### src/rtl/wisc_pkg.sv
// Shared definitions for the WISC fetch front end: PC width, reset vector
// and the fetch sequencer state encoding.
package wisc_pkg;

   localparam int unsigned PC_W = 16;
   localparam logic [PC_W-1:0] RESET_PC = 16'h0000;

   typedef enum logic [1:0] {
      RUN  = 2'd0,
      WAIT = 2'd1,
      HALT = 2'd2
   } pc_seq_state_t;

endpackage

### src/rtl/pc_seq_perf_cnt.sv
// Saturating up-counter with enable, used for fetch performance statistics.
module pc_seq_perf_cnt
   import wisc_pkg::*;
#(
   parameter int unsigned W = PC_W
) (
   input  logic         clk,
   input  logic         rst,
   input  logic         en,
   output logic [W-1:0] cnt
);

   always_ff @(posedge clk) begin
      if (rst)
         cnt <= '0;
      else if (en && (cnt != '1))
         cnt <= cnt + W'(1);
   end

endmodule

### src/rtl/pc_sequencer.sv
// Fetch PC sequencer: redirect/stall/wait/halt handling for instruction fetch.
// Optional performance counters are built when PC_SEQ_PERF_CNT_EN is defined.
module pc_sequencer
   import wisc_pkg::*;
(
   input  logic            clk,
   input  logic            rst,
   input  logic            stall,
   input  logic            redirect_valid,
   input  logic [PC_W-1:0] redirect_pc,
   input  logic            halt_dec,
   input  logic            imem_rdy,
   output logic [PC_W-1:0] pc,
   output logic [PC_W-1:0] pc_plus2,
   output logic            imem_req,
   output logic            if_valid,
   output logic            if_id_flush,
   output logic            halted
`ifdef PC_SEQ_PERF_CNT_EN
   ,
   output logic [PC_W-1:0] br_taken_cnt,
   output logic [PC_W-1:0] stall_cnt
`endif
);

   pc_seq_state_t   state_q, state_d;
   logic [PC_W-1:0] pc_d;
   logic            drop_q, drop_d;
   logic [PC_W-1:0] target;

   assign target   = {redirect_pc[PC_W-1:1], 1'b0};
   assign pc_plus2 = pc + PC_W'(2);

   always_ff @(posedge clk) begin
      if (rst) begin
         state_q <= RUN;
         pc      <= RESET_PC;
         drop_q  <= 1'b0;
      end else begin
         state_q <= state_d;
         pc      <= pc_d;
         drop_q  <= drop_d;
      end
   end

   // Next PC priority: redirect > stall > memory not ready > halt > sequential.
   always_comb begin
      state_d     = state_q;
      pc_d        = pc;
      drop_d      = drop_q;
      imem_req    = 1'b0;
      if_valid    = 1'b0;
      if_id_flush = 1'b0;
      halted      = 1'b0;
      case (state_q)
         RUN, WAIT: begin
            imem_req = 1'b1;
            if (redirect_valid) begin
               pc_d        = target;
               if_id_flush = 1'b1;
               // A fetch for the old PC is still in flight; discard its beat.
               if (state_q == WAIT)
                  drop_d = 1'b1;
            end else if (stall) begin
               pc_d = pc;
            end else if (!imem_rdy) begin
               state_d = WAIT;
            end else if ((state_q == WAIT) && drop_q) begin
               drop_d = 1'b0;
            end else begin
               if_valid = 1'b1;
               if (halt_dec) begin
                  state_d = HALT;
               end else begin
                  state_d = RUN;
                  pc_d    = pc_plus2;
               end
            end
         end
         HALT: begin
            halted = 1'b1;
         end
         default: begin
            state_d = RUN;
         end
      endcase
      if (rst) begin
         if_valid    = 1'b0;
         if_id_flush = 1'b0;
      end
   end

`ifdef PC_SEQ_PERF_CNT_EN
   logic active;
   assign active = (state_q != HALT);

   pc_seq_perf_cnt #(.W(PC_W)) u_br_cnt (
      .clk (clk),
      .rst (rst),
      .en  (active && redirect_valid),
      .cnt (br_taken_cnt)
   );

   pc_seq_perf_cnt #(.W(PC_W)) u_stall_cnt (
      .clk (clk),
      .rst (rst),
      .en  (active && stall),
      .cnt (stall_cnt)
   );
`else
   // Default build carries no performance counters.
`endif

endmodule
### config.mk
export PLATFORM = ihp-sg13g2
export DESIGN_NAME = pc_sequencer
export DESIGN_NICKNAME = d
export VERILOG_FILES = /design/src/rtl/wisc_pkg.sv /design/src/rtl/pc_seq_perf_cnt.sv /design/src/rtl/pc_sequencer.sv
export SDC_FILE = /design/constraint.sdc
export NUM_CORES = 1
export LEC_CHECK = 0
export ABC_AREA = 1
export BUFFER_PORTS_ARGS = -buffer_cell sg13g2_buf_2
export CAP_MARGIN = 5
export CORE_MARGIN = 18
export CORE_UTILIZATION = 49
export CTS_CLUSTER_DIAMETER = 100
export DETAILED_ROUTE_END_ITERATION = 6
export PLACE_DENSITY = 0.79
export SETUP_SLACK_MARGIN = 0.15
export SLEW_MARGIN = 30
export SYNTH_ARGS = -nofsm -noshare
export SYNTH_HDL_FRONTEND = slang
export SYNTH_HIERARCHICAL = 1
export SYNTH_SLANG_ARGS = --single-unit
### constraint.sdc
create_clock -name clk -period 1.9 [get_ports clk]
set_input_delay 0.285 -clock clk [delete_from_list [all_inputs] [get_ports clk]]
set_output_delay 0.285 -clock clk [all_outputs]
set_load 0.05 [all_outputs]
-- Word-level counts from Yosys, hierarchy flattened
Index checks and enable logic that the tools add are counted.
- output and inout port bits: 36
- word-level logic and storage cells: 49
- bits in registers: 19
- mux-type cells: 27
- eq/ne operators: 9
- add/sub/neg operators: 1
- bitwise operators: 1
- reduce and logical (&&, ||, !) cells: 8
- operator list (operator ; number):
    $mux W16 ; 5
    $add A16 B2 Y16 const B ; 1
    $mux W1 ; 16
    $mux W2 ; 5
    $reduce_and A5 Y1 ; 2
    $ne A2 B2 Y1 const B ; 4
    $ne A2 B1 Y1 const B ; 2
    $pmux W2 S2 ; 1
    $reduce_and A4 Y1 ; 1
    $reduce_bool A2 Y1 ; 2
    $ne A3 B3 Y1 const B ; 1
    $eq A2 B1 Y1 const B ; 1
    $eq A2 B2 Y1 const B ; 1
    $logic_not A2 Y1 ; 1
    $reduce_or A2 Y1 ; 1
    $logic_and A1 B1 Y1 ; 1
    $not A1 Y1 ; 1

-- Depth between registers and ports, before layout
Gate-level depths: netlist (run 1).
- depth after elaboration: 8
- gate-level depth with buffers: 11
- gate-level depth less buffers: 11

-- Least setup slack after synthesis (run 1)
Ideal clock, no wire load.
- path type: register to register
- start: reg pc[1]
- end: reg pc[14]
- cell stages (with the launch flop): 10
- path slack: -131 ps
- data arrival time: 1905 ps
- required time: 1774 ps
- cell sequence: dfrbpq_1 > nand2_2 > nor3_2 > nand4_1 > nor3_2 > nand3_1 > nor3_2 > xor2_1 > o21ai_1 > a21oi_1
- word-level cells in the longest chain between the ends: 6
- RTL lines (element ; line ; text):
    from (decl) ; pc_sequencer.sv:13 ; output logic [PC_W-1:0] pc,
    from (signal assigned) ; pc_sequencer.sv:41 ; pc <= pc_d;
    $add A16 B2 Y16 ; pc_sequencer.sv:32 ; assign pc_plus2 = pc + PC_W'(2);
    named net pc_plus2[14] ; pc_sequencer.sv:14 ; output logic [PC_W-1:0] pc_plus2,
    $mux W16 ; pc_sequencer.sv:72 ; if (halt_dec) begin
    $mux W16 ; pc_sequencer.sv:68 ; end else if ((state_q == WAIT) && drop_q) begin
    $mux W16 ; pc_sequencer.sv:66 ; end else if (!imem_rdy) begin
    $mux W16 ; pc_sequencer.sv:64 ; end else if (stall) begin
    $mux W16 ; pc_sequencer.sv:58 ; if (redirect_valid) begin
The timed path passes the listed nets, and every way through them passes these cells. The select of a mux whose other input is x is not followed.
A chain may end at the register's enable or synchronous reset.

-- Worst setup path after layout (run 1)
- start: reg pc[2]
- end: out pc_plus2[10]
- word-level cells in the longest chain between the ends: 1
- RTL lines (element ; line):
    $add A16 B2 Y16 ; pc_sequencer.sv:32
    to (decl) ; pc_sequencer.sv:14
Every way passes these cells.

==> run_results.csv, run 1 <==
group,metric,value,unit
synthesis,synth.area.top_cells,"dfrbpq_1 (41%), a21oi_1 (11%), nand2_1 (7.8%)",
status,status,"finished clean",
final_layout,utilization,0.7407,
critical_path,start_kind,"flip-flop",
run,drv_cap,0,
clock_network,root_buffer,"buf_2",
timing,drv_fanout,0,
timing,max_slew_margin,0.9251,
power_and_ir_drop,ir_worst_vdd,2.945,mV
final_layout,regArea,889.1,um2
clock_network,clk_pin_slew_worst_paths,70,ps
critical_path,cp.required,1620,ps
synthesis,syn_area,2146,um2
clock_network,cts.sinks,18,
timing,min_period,1760,ps
synthesis,ys_seq_area_frac,0.4108,
global_routing,globalRouteOverflowTotal,0,
detailed_routing,drt_pass1_iterations,4,
global_routing,antenna_found_initial,0,
detailed_routing,wl_per_cell,21.15,um
detailed_routing,wl,5606,um
floorplan,start_util,0.5079,
detailed_routing,vias,1394,
final_layout,nFillCells,213,
detailed_routing,final_antenna_net_count,0,
detailed_routing,dr_wl_metal3,2180,um
timing,rsz0062_at_grt,"yes",
place,place_ws,138.9,ps
power_and_ir_drop,power.density,325.9,nW/um2
clock_network,htree_num_levels,2,
floorplan,rows,17,
synthesis,synth_top_area_frac,0.4108,
floorplan,core,4226,um2
global_routing,grt_max_degree,9,
synthesis,syn_area_per_cell,13.17,um2
timing,skew,15.32,ps
place,io_buffer_count,54,
global_routing,grt_pass1_wl,8330,um
floorplan,die_h,102.2,um
final_layout,final_nets,286,
floorplan,die_x,102.2,um
clock_network,cts_buffer_depth,2,
timing,holdWs,263.7,ps
clock_network,clk_latency,200,ps
clock_network,hold_buffers,0,
floorplan,io_pins,58,
place,place_congestion,0.5462,
critical_path,crit_fanout,3,
synthesis,synth_common_cells,"a21oi_1 (27), inv_1 (24), nand2_1 (23)",
synthesis,yosysTopAreaCell,"dfrbpq_1",
critical_path,crit_type,"reg -> out",
detailed_routing,metal4WireLength,261,um
global_routing,grt_pass1_vias,1294,
timing,hold_viol_final,0,
synthesis,ys_warn_count,3,
floorplan,tap_cells,0,
synthesis,synth_cell_type_count,23,
synthesis,post-synth-top-count-cell,"a21oi_1",
place,hpwl,4350,um
final_layout,syn_to_final_growth,45.82,%
detailed_routing,drt_iter0_drc,77,
floorplan,die_area,10440,um2
critical_path,cp_data_arrival_time,1470,ps
final_layout,multi_input_area,1069,um2
final_layout,drive_above_1_share,0.3019,
synthesis,synthFlopType,"dfrbpq_1",
final_layout,diodes,0,
global_routing,grtUsageTotal,0.07365,
detailed_routing,drc,0,
detailed_routing,drt-metal2-wl,3134,um
power_and_ir_drop,p_leak,86.43,nW
timing,max_freq,568.3,MHz
detailed_routing,via_per_inst,5.260,
clock_network,cts_buffers,5,
critical_path,crit_path_end_kind,"output port",
timing,drv_slew,0,
synthesis,netlist_instances,163,
timing,setup_viol,0,
synthesis,ys_seq_elements,18,
clock_network,cts_tree,"built",
timing,period_share,0.9261,
timing,worst_pin_slew,187.7,ps
timing,setup_slack,140.5,ps
worst_hold_path,min_path_type,"in -> reg",
[layout by cell type, fill, tap and decap left out, types with 2 or more instances in the layout]
cell type and n:
buf_2 55, a21oi_1 26, buf_1 26, inv_1 24, nand2_1 21, tiehi 18, o21ai_1 14, dfrbpq_1 14
nor2_1 12, buf_8 7, xnor2_1 6, a221oi_1 5, nand3_1 4, dfrbpq_2 4, nand2_2 3, nor3_2 3
nor2b_2 3, nor3_1 3, inv_2 2, nor2b_1 2, xor2_1 2, nand2b_1 2, tielo 2, buf_4 2
[flip-flops by register name, indices dropped and copies added (netlist names)]
register,cells
pc,15
state_q,2
drop_q,1
[path summary, 6_finish.rpt]
check        slack (ps)                 endpoint           startpoint  depth (start not counted)
max                 140             pc_plus2[10]   pc[2]$_SDFFE_PP0P_                         11
min                 260  state_q[0]$_SDFFE_PP0P_             imem_rdy                          2
max reg2reg         340      pc[14]$_SDFFE_PP0P_   pc[2]$_SDFFE_PP0P_                         12
min reg2reg         330      pc[13]$_SDFFE_PP0P_  pc[13]$_SDFFE_PP0P_                          2
[cells by family after synthesis]
family                    synth area share
DFF                                 0.4108
AOI/OAI and AO/OA                   0.2122
buffers and inverters              0.09552
and+or+nand+nor                     0.2206
other                             0.006763
xor gates and xnor gates           0.05410
[layout make-up]
cell class / count / share of cell area
clock buffers: 6 / 0.01681
clock inverters: 2 / 0.003478
inverters: 24 / 0.04290
multi-input cells: 111 / 0.3414
flip-flops and latches: 18 / 0.2841
tie cells: 20 / 0.04638
repair buffers: 84 / 0.2649
[metrics by stage]
stage,std cells,instance area (um2),power [W],setup TNS (ps)
after detailed placement,237,2780,0.0008470,0
after global routing,265,3130,0.001063,-20.22
after global placement,237,2780,0.0008396,0
after floorplan,181,2292,0.0007619,-22.40
final,265,3130,0.001020,0
after CTS,258,2983,0.001005,0
[per-layer routing]
| metal | global-route usage | part of all wire | vias up |
|---|---|---|---|
| Metal1 | - | - | 727 |
| Metal2 | 0.2040 | 0.56 | 605 |
| Metal3 | 0.1031 | 0.39 | 58 |
| Metal4 | 0.001867 | 0.047 | 4 |
| Metal5 | 0 | 0.0054 | - |
[critical path, stage by stage (launching register included)]
cell      delay, ps
dfrbpq_2        210
nand2_2          60
nor3_2           90
nand4_1         160
nor3_2          120
buf_1           100
buf_2            70
buf_2            60
buf_2            70
buf_8            70
xnor2_1         130
buf_8           130
[power by group]
| part | total [W] | switching, W | internal, W |
|---|---|---|---|
| Combinational | 0.000299 | 0.000202 | 0.0000969 |
| Clock | 0.000154 | 0.0000926 | 0.0000615 |
| Sequential | 0.000566 | 0.0000175 | 0.000549 |
| Total | 0.00102 | 0.000313 | 0.000707 |
[repair_timing]
action	4_1_cts	5_1_grt
setup buffers	13	7
pin swaps	7	7
endpoints found under the setup margin	4	8
endpoints found under the hold margin	0	0
resized for setup	6	18
Note: power is estimated with default switching activity, not from simulation.
==> inputs of run 2 (changes only) <==
--- a/config.mk
+++ b/config.mk
@@ -6,13 +6,13 @@
 export NUM_CORES = 1
 export LEC_CHECK = 0
 export ABC_AREA = 1
-export BUFFER_PORTS_ARGS = -buffer_cell sg13g2_buf_2
 export CAP_MARGIN = 5
 export CORE_MARGIN = 18
-export CORE_UTILIZATION = 49
+export CORE_UTILIZATION = 50
 export CTS_CLUSTER_DIAMETER = 100
 export DETAILED_ROUTE_END_ITERATION = 6
-export PLACE_DENSITY = 0.79
+export DONT_BUFFER_PORTS = 1
+export PLACE_DENSITY = 0.65
 export SETUP_SLACK_MARGIN = 0.15
 export SLEW_MARGIN = 30
 export SYNTH_ARGS = -nofsm -noshare
==> run 2 against run 1 <==
Against the previous run: global-route usage fell by 0.062 points; critical path depth fell by 2; utilization fell by 11 points; sequential share of layout area rose by 5.0 points; sequential power rose by 2%; critical path type unchanged.
==> run_results.csv, run 2 (same netlist as run 1, synthesis figures left out) <==
group,metric,value,unit
power_and_ir_drop,power,0.0009650,W
clock_network,clk_latency,200,ps
detailed_routing,drt_iter0_drc,89,
floorplan,core,4195,um2
power_and_ir_drop,p_leak,105.5,nW
floorplan,die_h,101.5,um
clock_network,cts.sinks,18,
global_routing,busiest_layer,"Metal2",
floorplan,start_util,0.5117,
floorplan,rows,17,
final_layout,diodes,0,
floorplan,die_x,101.5,um
final_layout,drive_above_1_share,0.1131,
clock_network,cts_tree,"built",
status,status,"finished clean",
global_routing,grt_pass1_wl,8193,um
global_routing,antenna_found_initial,0,
detailed_routing,wl_per_cell,23.73,um
critical_path,crit_fanout,4,
timing,rsz0062_at_grt,"yes",
global_routing,use_metal3,0.1091,
clock_network,hold_buffers,0,
timing,max_freq,544.1,MHz
critical_path,crit_type,"reg -> out",
final_layout,final_cell_mix,"buf_1 (36), a21oi_1 (27), inv_1 (24)",
timing,min_period,1838,ps
critical_path,start_kind,"flip-flop",
clock_network,cts_buffer_depth,2,
detailed_routing,vias,1220,
timing,drv_slew,0,
power_and_ir_drop,power.density,363.0,nW/um2
critical_path,crit_path_end_kind,"output port",
timing,worst_pin_slew,489.6,ps
final_layout,regMostFlops,"pc",
detailed_routing,wl,5245,um
global_routing,grt_use_metal2,0.1926,
timing,hold_viol_final,0,
place,placed_cells,203,
place,hpwl,4081,um
place,place_congestion,0.5309,
final_layout,top_regs,"pc x15, state_q x2, drop_q x1",
timing,fin_setup_tns,0,ps
detailed_routing,drt-metal2-wl,2845,um
final_layout,final_common_cell,"buf_1",
detailed_routing,drc,0,
timing,max_slew_margin,0.8047,
clock_network,clk_pin_slew_worst_paths,70,ps
final_layout,syn_to_final_growth,23.84,%
detailed_routing,drt_pass1_iterations,4,
timing,skew,12.18,ps
clock_network,htree_num_levels,2,
place,io_buffer_count,0,
clock_network,root_buffer,"buf_2",
timing,period_share,0.9674,
detailed_routing,dr_wl_metal3,2200,um
floorplan,tap_cells,0,
final_layout,final_nets,242,
clock_network,cts_buffers,5,
place,dpl_cell_area,2493,um2
critical_path,cp_data_arrival_time,1550,ps
place,place_ws,174.4,ps
power_and_ir_drop,ir_worst_vdd,2.939,mV
timing,setup_slack,62.01,ps
timing,setup_viol,0,
run,drv_cap,0,
global_routing,grt_pass1_vias,1218,
global_routing,globalRouteOverflowTotal,0,
timing,drv_fanout,0,
floorplan,io_pins,58,
worst_hold_path,min_path_type,"in -> reg",
global_routing,grt_max_degree,23,
global_routing,grtUsageTotal,0.07304,
detailed_routing,final_antenna_net_count,0,
detailed_routing,via_per_inst,5.520,
floorplan,die_area,10310,um2
critical_path,cp.required,1620,ps
final_layout,design_area,2658,um2
detailed_routing,metal4WireLength,198,um
global_routing,grt_use_metal4,0.002349,
final_layout,largest_reg_flops,15,
final_layout,final_cells,221,
==> run 2: changes by cell type in the layout (fill, tap and decap cells not counted), sizes merged <==
cell  before  now
buf       90   46
==> run 2: final cells by class <==
type	count	area [um2]
Tie cell	20	145.2
Fill cell	238	1537
Clock inverter	2	10.89
Timing Repair Buffer	40	362.9
Inverter	24	134.3
Clock buffer	6	52.62
Multi-Input combinational cell	111	1063
Sequential cell	18	889.1
==> run 2: through the flow <==
stage,hold WS [ps],utilization
floorplan,301.3,-
global placement,319.9,0.5943
detailed placement,332.0,0.5943
CTS,128.1,0.6237
global route,107.7,0.6337
finish,128.9,0.6337
==> run 2: metal layers <==
metal | vias to the layer above | part of all wire
Metal3 | 37 | 0.42
Metal2 | 541 | 0.54
Metal5 | - | 0
Metal1 | 642 | -
Metal4 | 0 | 0.038
==> run 2: power by group <==
| part | total (W) | internal [W] | switching (W) |
|---|---|---|---|
| Combinational | 0.000230 | 0.0000602 | 0.000170 |
| Sequential | 0.000580 | 0.000549 | 0.0000314 |
| Clock | 0.000154 | 0.0000615 | 0.0000928 |
| Total | 0.000965 | 0.000671 | 0.000294 |
==> run 2: worst paths after layout <==
check	start	endpoint	slack [ps]	cells past startpoint
worst max-delay path	pc[2]$_SDFFE_PP0P_	pc_plus2[15]	60	9
worst max register to register	pc[2]$_SDFFE_PP0P_	pc[14]$_SDFFE_PP0P_	340	10
worst min register to register	pc[4]$_SDFFE_PP0P_	pc[4]$_SDFFE_PP0P_	330	2
worst min-delay path	rst	pc[12]$_SDFFE_PP0P_	130	1
==> run 2: what timing repair did <==
action                                  4_1_cts  5_1_grt
hold endpoints to repair                      0        0
setup buffers                                 7        3
gates cloned                                  0        0
endpoints found under the setup margin        5        7
pin swaps                                     7        7
resized for setup                             1        6
==> run 2: critical path: stages (launching register included) <==
cell and delay, ps:
dfrbpq_2 200, nand2_2 60, nor3_2 100, nand4_1 180, nor3_2 120, nand3_1 150, nor3_2 210, nand3_1 170
nand2_2 80, buf_8 90
==> inputs of run 3 (changes only) <==
==> constraint.sdc (replaced) <==
create_clock -name clk -period 1.9 [get_ports clk]
set_input_delay 0.095 -clock clk [delete_from_list [all_inputs] [get_ports clk]]
set_output_delay 0.095 -clock clk [all_outputs]
set_load 0.05 [all_outputs]
==> run 3 against run 2 <==
Against the previous run: critical path depth increased by 1; register-to-register slack got worse by 160 ps; hold slack got worse by 110 ps; sequential power increased by 3%; maximum frequency increased by 6.5%; power increased by 1.2%; first-iteration DRC count decreased by 24%; worst setup slack improved by 110 ps; sequential share of layout area decreased by 1.5 points; sequential cell count unchanged; global-route usage increased by 0.15 points; utilization increased by 3.0 points; critical path type unchanged; largest power group unchanged; highest routed layer unchanged.
==> run_results.csv, run 3 (same netlist as run 1, synthesis figures left out) <==
group,metric,value,unit
detailed_routing,drc,0,
final_layout,syn_to_final_growth,29.67,%
final_layout,final_cells,229,
place,place_ws,73.60,ps
detailed_routing,wl_per_cell,23.53,um
detailed_routing,dr_wl_metal3,2298,um
power_and_ir_drop,power.density,351.0,nW/um2
detailed_routing,final_antenna_net_count,0,
critical_path,path_buf_inv,4,
timing,max_slew_margin,0.8023,
final_layout,final_nets,250,
clock_network,cts_buffer_depth,2,
detailed_routing,vias,1266,
final_layout,top_regs,"pc x15, state_q x2, drop_q x1",
critical_path,cpMaxStageDelayCell,"dfrbpq_2",
critical_path,cp.required,1800,ps
detailed_routing,via_per_inst,5.528,
floorplan,start_util,0.5117,
timing,skew,7.732,ps
clock_network,cts_buffers,5,
global_routing,grtUsageTotal,0.07454,
final_layout,multi_input_area,1061,um2
power_and_ir_drop,ir_worst_vdd,2.631,mV
worst_hold_path,min_path_type,"in -> reg",
global_routing,grt_max_degree,23,
final_layout,diodes,0,
detailed_routing,drt_pass1_iterations,4,
final_layout,final_common_cell,"buf_1",
place,place_congestion,0.5198,
critical_path,path_delay_family,"simple AND/OR/NAND/NOR gates",
critical_path,crit_type,"reg -> out",
detailed_routing,drt_iter0_drc,68,
floorplan,io_pins,58,
timing,min_period,1725,ps
final_layout,utilization,0.6635,
status,status,"finished clean",
critical_path,crit_path_end_kind,"output port",
timing,rsz0062_at_grt,"yes",
clock_network,clk_latency,200,ps
critical_path,cp_data_arrival_time,1630,ps
critical_path,start_kind,"flip-flop",
timing,max_freq,579.6,MHz
critical_path,critical-path-max-stage-delay,290,ps
place,placed_cells,197,
final_layout,largest_reg_flops,15,
timing,hold_viol_final,0,
timing,drv_fanout,0,
clock_network,htree_num_levels,2,
global_routing,grt_pass1_wl,8409,um
timing,setup_slack,174.6,ps
final_layout,nFillCells,222,
critical_path,cp_cell_sequence,"inv_2 -> nor3_2 -> nand4_1 -> buf_2 -> nor3_2 -> nand3_1 -> buf_4 -> nor3_2 -> xor2_1 -> buf_8",
critical_path,path_common_cell,"nor3_2",
final_layout,regArea,889.1,um2
final_layout,drive_above_1_share,0.1266,
global_routing,grt_use_metal2,0.2029,
global_routing,use_metal3,0.1084,
global_routing,antenna_found_initial,0,
power_and_ir_drop,p_leak,102.2,nW
floorplan,tap_cells,0,
clock_network,clk_pin_slew_worst_paths,60,ps
floorplan,rows,17,
place,hpwl,3970,um
floorplan,die_x,101.5,um
place,io_buffer_count,0,
timing,period_share,0.9081,
timing,worst_pin_slew,495.8,ps
clock_network,cts_tree,"built",
timing,setup_viol,0,
detailed_routing,wl,5389,um
detailed_routing,metal4WireLength,189,um
detailed_routing,drt-metal2-wl,2900,um
critical_path,crit_fanout,4,
floorplan,die_h,101.5,um
clock_network,cts.sinks,18,
global_routing,busiest_layer,"Metal2",
global_routing,grt_use_metal4,0,
run,drv_cap,0,
final_layout,regMostFlops,"pc",
floorplan,core,4195,um2
clock_network,root_buffer,"buf_2",
final_layout,final_cell_mix,"buf_1 (35), a21oi_1 (26), inv_1 (24)",
timing,drv_slew,0,
floorplan,die_area,10310,um2
global_routing,grt_pass1_vias,1228,
global_routing,globalRouteOverflowTotal,0,
-- run 3: cell count changes in the layout (fill, tap and decap cells not counted) --
cell / change
buf_1: -1
buf_4: +1
inv_2: -1
a21oi_2: +1
inv_4: +1
nand2_1: +3
buf_8: +1
nand2_2: -3
buf_2: +3
a21oi_1: -1
dlygate4sd3_1: +4
nor2_2: +1
nor2_1: -1
-- run 3: final timing paths --
kind	from	to	slack (ps)	cells past startpoint
worst max register to register	pc[4]$_SDFFE_PP0P_	pc[14]$_SDFFE_PP0P_	180	13
worst min-delay path	redirect_valid	drop_q$_SDFFE_PP0P_	20	2
worst min register to register	drop_q$_SDFFE_PP0P_	drop_q$_SDFFE_PP0P_	340	2
worst max-delay path	pc[4]$_SDFFE_PP0P_	pc_plus2[14]	170	10
-- run 3: area by class of cell --
| class | instances | area share |
|---|---|---|
| multi-input cells | 111 | 0.3814 |
| clock inverters | 2 | 0.003911 |
| tie cells | 20 | 0.05215 |
| clock buffers | 6 | 0.01890 |
| inverters | 24 | 0.04954 |
| repair buffers | 48 | 0.1747 |
| flip-flops and latches | 18 | 0.3194 |
-- run 3: report_power, final --
part           switching [W]  internal, W  total, W
Clock              0.0000946    0.0000614  0.000156
Sequential         0.0000469     0.000549  0.000596
Combinational       0.000158    0.0000666  0.000225
Total               0.000300     0.000677  0.000977
-- run 3: metrics by stage --
stage	power [W]	area [um2]	hold WS [ps]	TNS (ps)
after floorplan	0.0007612	2284	150.7	-22.40
after global placement	0.0007934	2393	154.1	0
after detailed placement	0.0007995	2393	153.8	0
after CTS	0.0009602	2611	5.469	0
after global routing	0.001020	2783	15.54	0
final	0.0009770	2783	19.94	0
-- run 3: repair_timing --
item,CTS,global route
setup buffers,13,6
hold endpoints to repair,12,2
gates resized for setup,4,19
endpoints found under the setup margin,8,9
hold buffers,2,2
pin swaps,4,5
-- run 3: metal layers --
layer	part of all wire	up-vias
Metal3	0.43	42
Metal2	0.54	566
Metal4	0.035	0
Metal1	-	658
Metal5	0	-
